[config.mk]
export PLATFORM = ihp-sg13g2
export DESIGN_NAME = period_meter
export DESIGN_NICKNAME = d
export VERILOG_FILES = /design/src/rtl/period_meter.sv
export SDC_FILE = /design/constraint.sdc
export NUM_CORES = 1
export LEC_CHECK = 0
export ABC_CLOCK_PERIOD_IN_PS = 3490
export BUFFER_PORTS_ARGS = -buffer_cell sg13g2_buf_2
export CAP_MARGIN = 40
export CORE_MARGIN = 20
export CORE_UTILIZATION = 52
export DETAILED_ROUTE_END_ITERATION = 10
export PLACE_DENSITY = 0.75
export REMOVE_ABC_BUFFERS = 1
export SLEW_MARGIN = 0
export SYNTH_ARGS = -nofsm -noshare
export SYNTH_HDL_FRONTEND = slang
export SYNTH_SLANG_ARGS = --single-unit
[constraint.sdc]
create_clock -name clk -period 3.49 [get_ports clk]
set_input_delay 0.698 -clock clk [delete_from_list [all_inputs] [get_ports clk]]
set_output_delay 0.698 -clock clk [all_outputs]
set_load 0.01 [all_outputs]
[src/rtl/period_meter.sv]
// period_meter: measures period and high time of a slow asynchronous square
// wave in clk cycles, and flags when the input stops toggling.
// Optional build macro: GLITCH_FILTER_EN inserts a counter-based glitch filter
// between the synchroniser and the edge detector.
module period_meter #(
    parameter int CNT_W       = 32,
    parameter int TIMEOUT     = 200_000_000,
    parameter int SYNC_STAGES = 2,
    parameter int FILTER_LEN  = 4
) (
    input  logic             clk,
    input  logic             reset_n,
    input  logic             sig_in,
    output logic             meas_valid,
    output logic [CNT_W-1:0] meas_period,
    output logic [CNT_W-1:0] meas_high,
    output logic             timeout,
    output logic             locked
);

    // Elaboration-time parameter sanity checks.
    if ($clog2(TIMEOUT + 1) > CNT_W) begin : g_bad_timeout
        $error("period_meter: TIMEOUT does not fit in CNT_W bits");
    end
    if (SYNC_STAGES < 2) begin : g_bad_sync
        $error("period_meter: SYNC_STAGES must be at least 2");
    end
    if (FILTER_LEN < 1) begin : g_bad_filter
        $error("period_meter: FILTER_LEN must be at least 1");
    end

    localparam logic [CNT_W-1:0] ONE     = CNT_W'(1);
    localparam logic [CNT_W-1:0] TO_LAST = CNT_W'(TIMEOUT - 1);

    typedef enum logic {
        IDLE,
        MEASURE
    } state_t;

    logic [1:0]             rst_pipe;
    logic                   rst_n_int;
    logic [SYNC_STAGES-1:0] sync_q;
    logic                   sig_s;
    logic                   sig_lvl;
    logic                   sig_d;
    logic                   rise;
    state_t                 state;
    logic [CNT_W-1:0]       cnt;
    logic [CNT_W-1:0]       hi_cnt;

    // Reset synchroniser: assertion is immediate, release is aligned to clk.
    // NOTE: sequential state always uses non-blocking (<=) so every flop samples pre-edge values.
    always_ff @(posedge clk or negedge reset_n) begin
        if (!reset_n) rst_pipe <= '0;
        else          rst_pipe <= {rst_pipe[0], 1'b1};
    end
    assign rst_n_int = rst_pipe[1];

    // Multi-flop synchroniser for the asynchronous input.
    always_ff @(posedge clk or negedge rst_n_int) begin
        if (!rst_n_int) sync_q <= '0;
        else            sync_q <= {sync_q[SYNC_STAGES-2:0], sig_in};
    end
    assign sig_s = sync_q[SYNC_STAGES-1];

`ifdef GLITCH_FILTER_EN
    localparam int FW = $clog2(FILTER_LEN + 1);
    localparam logic [FW-1:0] FLT_LAST = FW'(FILTER_LEN - 1);

    logic [FW-1:0] flt_cnt;
    logic          sig_f;

    // Accept a new level only after FILTER_LEN consecutive disagreeing samples.
    always_ff @(posedge clk or negedge rst_n_int) begin
        if (!rst_n_int) begin
            flt_cnt <= '0;
            sig_f   <= 1'b0;
        end else if (sig_s == sig_f) begin
            flt_cnt <= '0;
        end else if (flt_cnt == FLT_LAST) begin
            sig_f   <= sig_s;
            flt_cnt <= '0;
        end else begin
            flt_cnt <= flt_cnt + 1'b1;
        end
    end
    assign sig_lvl = sig_f;
`else
    assign sig_lvl = sig_s;
`endif

    // One-cycle history of the accepted level for rising-edge detection.
    always_ff @(posedge clk or negedge rst_n_int) begin
        if (!rst_n_int) sig_d <= 1'b0;
        else            sig_d <= sig_lvl;
    end
    assign rise = sig_lvl & ~sig_d;

    // Measurement FSM with registered outputs. The rise cycle itself is high,
    // so hi_cnt restarts at one and meas_high can never exceed meas_period.
    always_ff @(posedge clk or negedge rst_n_int) begin
        if (!rst_n_int) begin
            state       <= IDLE;
            cnt         <= '0;
            hi_cnt      <= '0;
            meas_valid  <= 1'b0;
            meas_period <= '0;
            meas_high   <= '0;
            timeout     <= 1'b0;
            locked      <= 1'b0;
        end else begin
            meas_valid <= 1'b0;
            case (state)
                IDLE: begin
                    // First edge after reset or timeout only starts a period.
                    if (rise) begin
                        state   <= MEASURE;
                        locked  <= 1'b1;
                        timeout <= 1'b0;
                        cnt     <= '0;
                        hi_cnt  <= ONE;
                    end
                end
                MEASURE: begin
                    // A rise on the last allowed cycle still counts as a valid period.
                    if (rise) begin
                        meas_valid  <= 1'b1;
                        meas_period <= cnt + ONE;
                        meas_high   <= hi_cnt;
                        cnt         <= '0;
                        hi_cnt      <= ONE;
                        timeout     <= 1'b0;
                    end else if (cnt == TO_LAST) begin
                        timeout <= 1'b1;
                        locked  <= 1'b0;
                        state   <= IDLE;
                    end else begin
                        cnt <= cnt + ONE;
                        if (sig_lvl) hi_cnt <= hi_cnt + ONE;
                    end
                end
                default: begin
                    state  <= IDLE;
                    locked <= 1'b0;
                end
            endcase
        end
    end

endmodule

[ihp-sg13g2_excerpts/config.mk]
# From ihp-sg13g2/config.mk (excerpt)
# A value set with ?= is a default, which the design's own settings replace.
export DONT_USE_CELLS += \
sg13g2_lgcp_1 \
sg13g2_sighold \
sg13g2_slgcp_1 \
sg13g2_dfrbp_2
export MIN_ROUTING_LAYER    ?= Metal2
export MAX_ROUTING_LAYER    ?= Metal5
[ihp-sg13g2_excerpts/tech.lef]
# From ihp-sg13g2/lef/sg13g2_tech.lef (excerpt)
LAYER Metal2
  TYPE ROUTING ;
  DIRECTION VERTICAL ;
  PITCH 0.48 ;
  WIDTH 0.20 ;
END Metal2
LAYER Metal3
  TYPE ROUTING ;
  DIRECTION HORIZONTAL ;
  PITCH 0.42 ;
  WIDTH 0.20 ;
END Metal3
LAYER Metal4
  TYPE ROUTING ;
  DIRECTION VERTICAL ;
  PITCH 0.48 ;
  WIDTH 0.20 ;
END Metal4
LAYER Metal5
  TYPE ROUTING ;
  DIRECTION HORIZONTAL ;
  PITCH 0.42 ;
  WIDTH 0.20 ;
END Metal5
# From ihp-sg13g2/lef/sg13g2_stdcell.lef (excerpt)
SITE CoreSite
  CLASS CORE ;
  SIZE 0.48 BY 3.78 ;
END CoreSite
[ihp-sg13g2_excerpts/setRC.tcl]
# From ihp-sg13g2/setRC.tcl (excerpt)
# kohm/um and pF/um, for estimates until the routed wires are extracted.
set_layer_rc -layer Metal2 -resistance 2.53519E-03 -capacitance 1.69121E-04
set_layer_rc -layer Metal3 -resistance 1.54329E-03 -capacitance 1.82832E-04
set_layer_rc -layer Metal4 -resistance 6.31424E-04 -capacitance 1.66454E-04
set_layer_rc -layer Metal5 -resistance 6.84051E-04 -capacitance 8.57431E-05
set_wire_rc -signal -resistance 2.07259E-03 -capacitance 1.73072E-04
set_wire_rc -clock -resistance 2.48603E-03 -capacitance 1.44812E-04
[ihp-sg13g2_excerpts/cells.lib]
/* Parts of the Liberty data used for synthesis and timing (excerpt, values as in the source). It
   holds, for a selection of cell families, the type with the most total area after synthesis. It
   also covers part of the worst setup path after layout. Some of that path's arcs have their delay
   table, with only the index points near the path's slews and loads. The other tables are samples,
   cut to their first index points. Everything else is left out. */
/* ihp-sg13g2/lib/sg13g2_stdcell_typ_1p20V_25C.lib */
library (sg13g2_stdcell_typ_1p20V_25C) {
  delay_model : table_lookup;
  capacitive_load_unit (1,pf);
  leakage_power_unit : "1pW";
  time_unit : "1ns";
  voltage_unit : "1V";
  nom_temperature : 25;
  nom_voltage : 1.2;
  operating_conditions (sg13g2_stdcell_typ_1p20V_25C) {
    process : 1;
    temperature : 25;
    voltage : 1.2;
  }
  lu_table_template (TIMING_DELAY_7x7ds1) {
    variable_1 : input_net_transition;
    variable_2 : total_output_net_capacitance;
  }
  power_lut_template (passive_POWER_7x1ds1) {
    variable_1 : input_transition_time;
  }
  cell (sg13g2_and4_1) {
    area : 14.5152;
    pin (X) {
      direction : "output";
      function : "(A*B*C*D)";
      max_capacitance : 0.3;
      timing () {
        related_pin : "A";
        timing_sense : positive_unate;
        timing_type : combinational;
        cell_rise (TIMING_DELAY_7x7ds1) {
          index_1 ("0.0966, 0.174");
          index_2 ("0.0234, 0.039");
          values ( \
            "0.227413, 0.2729", \
            "0.252895, 0.298685" \
          );
        }
      }
    }
    pin (A) {
      direction : "input";
      capacitance : 0.00236977;
    }
    pin (B) {
      direction : "input";
      capacitance : 0.00249579;
    }
    pin (C) {
      direction : "input";
      capacitance : 0.00249119;
    }
    pin (D) {
      direction : "input";
      capacitance : 0.00249915;
    }
  }
  cell (sg13g2_buf_1) {
    area : 7.2576;
    pin (X) {
      direction : "output";
      function : "A";
      max_capacitance : 0.3;
      timing () {
        related_pin : "A";
        timing_sense : positive_unate;
        timing_type : combinational;
        cell_fall (TIMING_DELAY_7x7ds1) {
          index_1 ("0.0966, 0.174");
          index_2 ("0.001, 0.0234, 0.039");
          values ( \
            "0.0854813, 0.142136, 0.177085", \
            "0.105421, 0.163464, 0.198522" \
          );
        }
      }
    }
    pin (A) {
      direction : "input";
      capacitance : 0.00226339;
    }
  }
  cell (sg13g2_dfrbpq_1) {
    area : 48.9888;
    cell_leakage_power : 510.516;
    pin (Q) {
      direction : "output";
      function : "IQ";
      max_capacitance : 0.3;
      timing () {
        related_pin : "CLK";
        timing_sense : non_unate;
        timing_type : rising_edge;
        cell_rise (TIMING_DELAY_7x7ds1) {
          index_1 ("0.0186, 0.0966");
          index_2 ("0.0234, 0.039, 0.0648");
          values ( \
            "0.221556, 0.264872, 0.336742", \
            "0.259702, 0.303134, 0.374646" \
          );
        }
      }
    }
    pin (CLK) {
      direction : "input";
      capacitance : 0.00276968;
      internal_power () {
        rise_power (passive_POWER_7x1ds1) {
          index_1 ("0.0186, 0.0966, 0.174");
          values ( \
            "0.0110468, 0.0106605, 0.0106869" \
          );
        }
      }
    }
    pin (D) {
      direction : "input";
      capacitance : 0.00141962;
    }
    pin (RESET_B) {
      direction : "input";
      capacitance : 0.00508666;
    }
    ff (IQ,IQN) {
      clear : "RESET_B'";
      clocked_on : "CLK";
      next_state : "D";
    }
  }
  cell (sg13g2_mux2_1) {
    area : 18.144;
    cell_leakage_power : 246.339;
    pin (X) {
      direction : "output";
      function : "(!S*A0)+(S*A1)";
      max_capacitance : 0.3;
    }
    pin (A0) {
      direction : "input";
      capacitance : 0.00278055;
    }
    pin (A1) {
      direction : "input";
      capacitance : 0.00288461;
    }
    pin (S) {
      direction : "input";
      capacitance : 0.00505031;
    }
  }
  cell (sg13g2_nand2_1) {
    area : 7.2576;
    cell_leakage_power : 81.2456;
    pin (Y) {
      direction : "output";
      function : "!(A*B)";
      max_capacitance : 0.3;
    }
    pin (A) {
      direction : "input";
      capacitance : 0.00288593;
    }
    pin (B) {
      direction : "input";
      capacitance : 0.00297812;
    }
  }
  cell (sg13g2_nand4_1) {
    area : 10.8864;
    pin (Y) {
      direction : "output";
      function : "!(A*B*C*D)";
      max_capacitance : 0.3;
      timing () {
        related_pin : "D";
        timing_sense : negative_unate;
        timing_type : combinational;
        cell_fall (TIMING_DELAY_7x7ds1) {
          index_1 ("0.0966, 0.174");
          index_2 ("0.001, 0.0234, 0.039, 0.0648");
          values ( \
            "0.108794, 0.289985, 0.412895, 0.615797", \
            "0.1265, 0.313436, 0.436884, 0.639755" \
          );
        }
      }
    }
    pin (A) {
      direction : "input";
      capacitance : 0.00287103;
    }
    pin (B) {
      direction : "input";
      capacitance : 0.00301034;
    }
    pin (C) {
      direction : "input";
      capacitance : 0.00302907;
    }
    pin (D) {
      direction : "input";
      capacitance : 0.00299934;
    }
  }
  cell (sg13g2_o21ai_1) {
    area : 9.072;
    cell_leakage_power : 126.64;
    pin (Y) {
      direction : "output";
      function : "!((A1+A2)*B1)";
      max_capacitance : 0.3;
    }
    pin (A1) {
      direction : "input";
      capacitance : 0.00337155;
    }
    pin (A2) {
      direction : "input";
      capacitance : 0.0033406;
    }
    pin (B1) {
      direction : "input";
      capacitance : 0.00320963;
    }
  }
  cell (sg13g2_or3_1) {
    area : 12.7008;
    pin (X) {
      direction : "output";
      function : "(A+B+C)";
      max_capacitance : 0.3;
      timing () {
        related_pin : "C";
        timing_sense : positive_unate;
        timing_type : combinational;
        cell_fall (TIMING_DELAY_7x7ds1) {
          index_1 ("0.174, 0.3294");
          index_2 ("0.0234, 0.039");
          values ( \
            "0.241043, 0.27962", \
            "0.278259, 0.316905" \
          );
        }
      }
    }
    pin (A) {
      direction : "input";
      capacitance : 0.00259423;
    }
    pin (B) {
      direction : "input";
      capacitance : 0.00252763;
    }
    pin (C) {
      direction : "input";
      capacitance : 0.00240308;
    }
  }
}
# Cells and area after synthesis, for the excerpt's cell types
synth_cells_by_type:
  columns: ["lib_cell", "n", "total_area_um2"]
  rows:
  - ["dfrbpq_1", 137, 6711.5]
  - ["o21ai_1", 69, 626.0]
  - ["nand2_1", 84, 609.6]
  - ["mux2_1", 29, 526.2]
  - ["nand4_1", 23, 250.4]
  - ["buf_1", 27, 196.0]
  - ["or3_1", 7, 88.9]
  - ["and4_1", 4, 58.1]
  - ["other types (26)", 293, 3222.3]
  - ["all cells", 673, 12288.9]

# Cell delays on the worst setup path of the routed design
# Loads are pin plus wire capacitance. Wire resistance can move a delay away from a plain table lookup.
layout_launch:
  path_type: "register to register"
  launch_clock_arrival_ns: 0.3625
layout_arcs:
  columns: ["lib_cell", "arc", "edges", "wire_delay_in_ns", "input_transition_ns", "output_load_pF", "arc_delay_ns"]
  rows:
  - ["dfrbpq_1", "CLK -> Q", "rise -> rise", 0.0000, 0.0227, 0.0310, 0.2445]
  - ["and4_1", "A -> X", "rise -> rise", 0.0003, 0.1313, 0.0333, 0.2672]
  - ["nand4_1", "D -> Y", "rise -> fall", 0.0010, 0.1518, 0.0247, 0.3167]
  - ["or3_1", "C -> X", "fall -> fall", 0.0005, 0.2966, 0.0238, 0.2712]
  - ["buf_1", "A -> X", "fall -> fall", 0.0002, 0.0980, 0.0315, 0.1601]
  - ["buf_1", "A -> X", "fall -> fall", 0.0007, 0.1035, 0.0358, 0.1717]
  - ["nand2_2", "B -> Y", "fall -> rise", 0.0001, 0.1165, 0.0246, 0.0984]
  - ["inv_1", "A -> Y", "rise -> fall", 0.0003, 0.0767, 0.0104, 0.0646]
  - ["a221oi_1", "A2 -> Y", "fall -> rise", 0.0001, 0.0480, 0.0079, 0.1915]
layout_capture:
  arrival_ns: 2.1518
  required_time_ns: 3.7071
  slack_ns: 1.5553

==> flow_summary.json <==
{
  "drc": 0,
  "min_path_type": "reg2reg",
  "yosysMostFrequentCell": "dfrbpq_1",
  "use_metal4": 0.004437,
  "netlist_area_um2": 12290,
  "grt_pass1_vias": 5299,
  "final_nets": 800,
  "period_needed_ns": 1.935,
  "crit_start": "cnt[14]$_DFFE_PN0P_",
  "ant_nets": 0,
  "ys_seq_area_frac": 0.5461,
  "layout-drive-gt1-share": 0.1567,
  "gp_congestion": 0.4918,
  "reg2regPathDepth": 8,
  "wl_per_cell_um": 27.20,
  "reg2reg_from": "cnt[14]$_DFFE_PN0P_",
  "worst_ep_required_time_ns": 3.71,
  "power.density_nw_per_um2": 307.7,
  "synth-seq-cells": 137,
  "slew_headroom": 0.8468,
  "cts.clk_slew.worst_paths_ns": 0.02,
  "cpMostUsedCell": "buf_1",
  "finalMaxSlewViolations": 0,
  "drv_fanout": 1,
  "routed_wl_mm": 21.87,
  "ir_worst_vdd_mv": 2.963,
  "worstMarginPinSlew_ns": 0.3843,
  "cts_buffers": 49,
  "rows": 39,
  "cts_setup_buffers": 0,
  "clockRootBuffer": "buf_8",
  "grt_max_degree": 17,
  "post_cts_resized": 0,
  "grt_first_pass_wirelength_mm": 35.06,
  "cp-end-kind": "flip-flop",
  "n_tap_cell": 0,
  "ioPinCount": 70,
  "top_usage_layer": "Metal2",
  "synth_area_per_cell_um2": 18.26,
  "drt-pass1-iter-count": 6,
  "worst-setup-path-type": "reg2reg",
  "port_buffers": 69,
  "max_stage_delay_ns": 0.32,
  "vias": 5210,
  "cts_tree": "built",
  "setup_viol": 0,
  "path_max_fanout": 8,
  "synth_top_area_frac": 0.5461,
  "yosys-top-cells-area": "dfrbpq_1 (55%), o21ai_1 (5.1%), nand2_1 (5.0%)",
  "antenna_found_initial": 0,
  "timing.critical_path.to": "cnt[3]$_DFFE_PN0P_",
  "p_leak_nw": 618.2,
  "cts_sinks": 137,
  "drt_iter0_drc": 341,
  "hold_buffers": 0,
  "area_delta_synth_final_pct": 15.74,
  "cts.path.max_buffers": 3,
  "skew_ns": 0.01788,
  "grt_overflow": 0,
  "clkLatencyLatePin_ns": 0.38,
  "drv_cap": 0,
  "status": "complete, but fails checks",
  "global_route.usage.metal2": 0.2168,
  "placed_cell_area_um2": 12670,
  "syn_inst": 673,
  "hpwlAfterDp_mm": 15.96,
  "die_h_um": 193.7,
  "slowest_stage": "nand4_1",
  "violations": "max-fanout violations",
  "yosysTopAreaCell": "dfrbpq_1",
  "path_cells": "and4_1, nand4_1, or3_1, buf_1, buf_1, nand2_2, inv_1, a221oi_1",
  "yosys-top-cells-count": "dfrbpq_1 (137), nand2_1 (84), o21ai_1 (69)",
  "initial_core_util": 0.5444,
  "reg2reg_slack_ns": 1.56,
  "cts_max_level": 5,
  "arrival_ns": 2.15,
  "fmax_ghz": 0.5169,
  "n_antenna_cell": 0,
  "grtUsageTotal": 0.08095,
  "startpoint_type": "flip-flop",
  "dieArea_um2": 37530,
  "synth_top_flop_cell": "dfrbpq_1",
  "fp.dieW_um": 193.7,
  "yosys.cell_types.count": 34,
  "r2r-end": "cnt[3]$_DFFE_PN0P_",
  "grt_use_metal3": 0.1146,
  "rsz0062_at_grt": "false",
  "via_per_inst": 6.480,
  "final_area_um2": 14220,
  "fin_util": 0.6301,
  "core_um2": 22570,
  "hold_violations": 0,
  "period_share": 0.5543,
  "ys_warn_count": 1,
  "fin_setup_tns_ns": 0
}
## cells by family (layout without fill, tap and decap cells)
| group | Yosys count | in the layout | synth area share |
|---|---|---|---|
| XOR/XNOR | 62 | 62 | 0.07323 |
| AND/OR/NAND/NOR | 277 | 277 | 0.2035 |
| buffers and inverters | 76 | 207 | 0.06452 |
| other | 1 | 1 | 0.0005906 |
| AO/OA/AOI/OAI | 91 | 91 | 0.06924 |
| multiplexers | 29 | 29 | 0.04282 |
| flip-flops | 137 | 137 | 0.5461 |
## critical path: cells and delay by family (launching register included)
| family | cells | cell delay, ns |
|---|---|---|
| flip-flops | 1 | 0.24 |
| AND/OR/NAND/NOR | 4 | 0.96 |
| buffers and inverters | 3 | 0.39 |
| AO/OA/AOI/OAI | 1 | 0.19 |
## metal layers
layer | wire length [um] | vias to the layer above
Metal2 | 12470 | 2435
Metal5 | 0 | -
Metal1 | - | 2671
Metal4 | 670 | 0
Metal3 | 8727 | 104
## cell usage in the layout (no fill, tap or decap), drive strengths merged, types with 7 or more instances in the layout
master  instances
or3             7
inv            27
buf           180
nor3           16
nor2b          11
dfrbpq        137
nand4          23
nand3          34
nand2          85
nor4           15
a21oi          15
xnor2          27
o21ai          69
nor2           49
xor2           35
mux2           29
and3            7
and2           14
## power breakdown
part	switching (W)	total (W)	internal (W)
Clock	0.000571	0.00194	0.00137
Combinational	0.000103	0.000177	0.0000745
Sequential	0.0000431	0.00226	0.00222
## flip-flops by register name, indices dropped and copies added (netlist names)
| name | count |
|---|---|
| meas_high | 32 |
| cnt | 32 |
| state | 1 |
| timeout | 1 |
| meas_valid | 1 |
| sig_d | 1 |
| locked | 1 |
| meas_period | 32 |
| rst_pipe | 2 |
| hi_cnt | 32 |
| sync_q | 2 |
## through the flow
step / total power [W] / worst slack (ns) / hold WS [ns] / std cells
6_report: 0.004377 / 1.555 / 0.1887 / 804
5_1_grt: 0.004496 / 1.414 / 0.1722 / 804
4_1_cts: 0.004390 / 1.589 / 0.1888 / 804
3_5_place_dp: 0.002453 / 1.617 / 0.1842 / 746
3_3_place_gp: 0.002445 / 1.679 / 0.1861 / 746
2_1_floorplan: 0.002389 / -0.2906 / 0.1836 / 615
## area by class of cell
cell class | count | area, um2
flip-flops and latches | 137 | 6711
multi-input cells | 459 | 4777
tie cells | 1 | 7.258
repair buffers | 131 | 1076
fillers | 1108 | 8350
clock inverters | 9 | 48.99
inverters | 18 | 97.98
clock buffers | 49 | 1504
## worst min-delay path by stage
stage	from	to	slack [ns]	cells after the start
floorplan	rst_pipe[0]$_DFF_PN0_	rst_pipe[1]$_DFF_PN0_	0.18	0
global placement	rst_pipe[0]$_DFF_PN0_	rst_pipe[1]$_DFF_PN0_	0.19	0
detailed placement	rst_pipe[0]$_DFF_PN0_	rst_pipe[1]$_DFF_PN0_	0.18	0
CTS	sync_q[0]$_DFF_PN0_	sync_q[1]$_DFF_PN0_	0.19	0
global route	sync_q[0]$_DFF_PN0_	sync_q[1]$_DFF_PN0_	0.17	0
finish	sync_q[0]$_DFF_PN0_	sync_q[1]$_DFF_PN0_	0.19	0
Note: power is estimated with default switching activity, not from simulation.
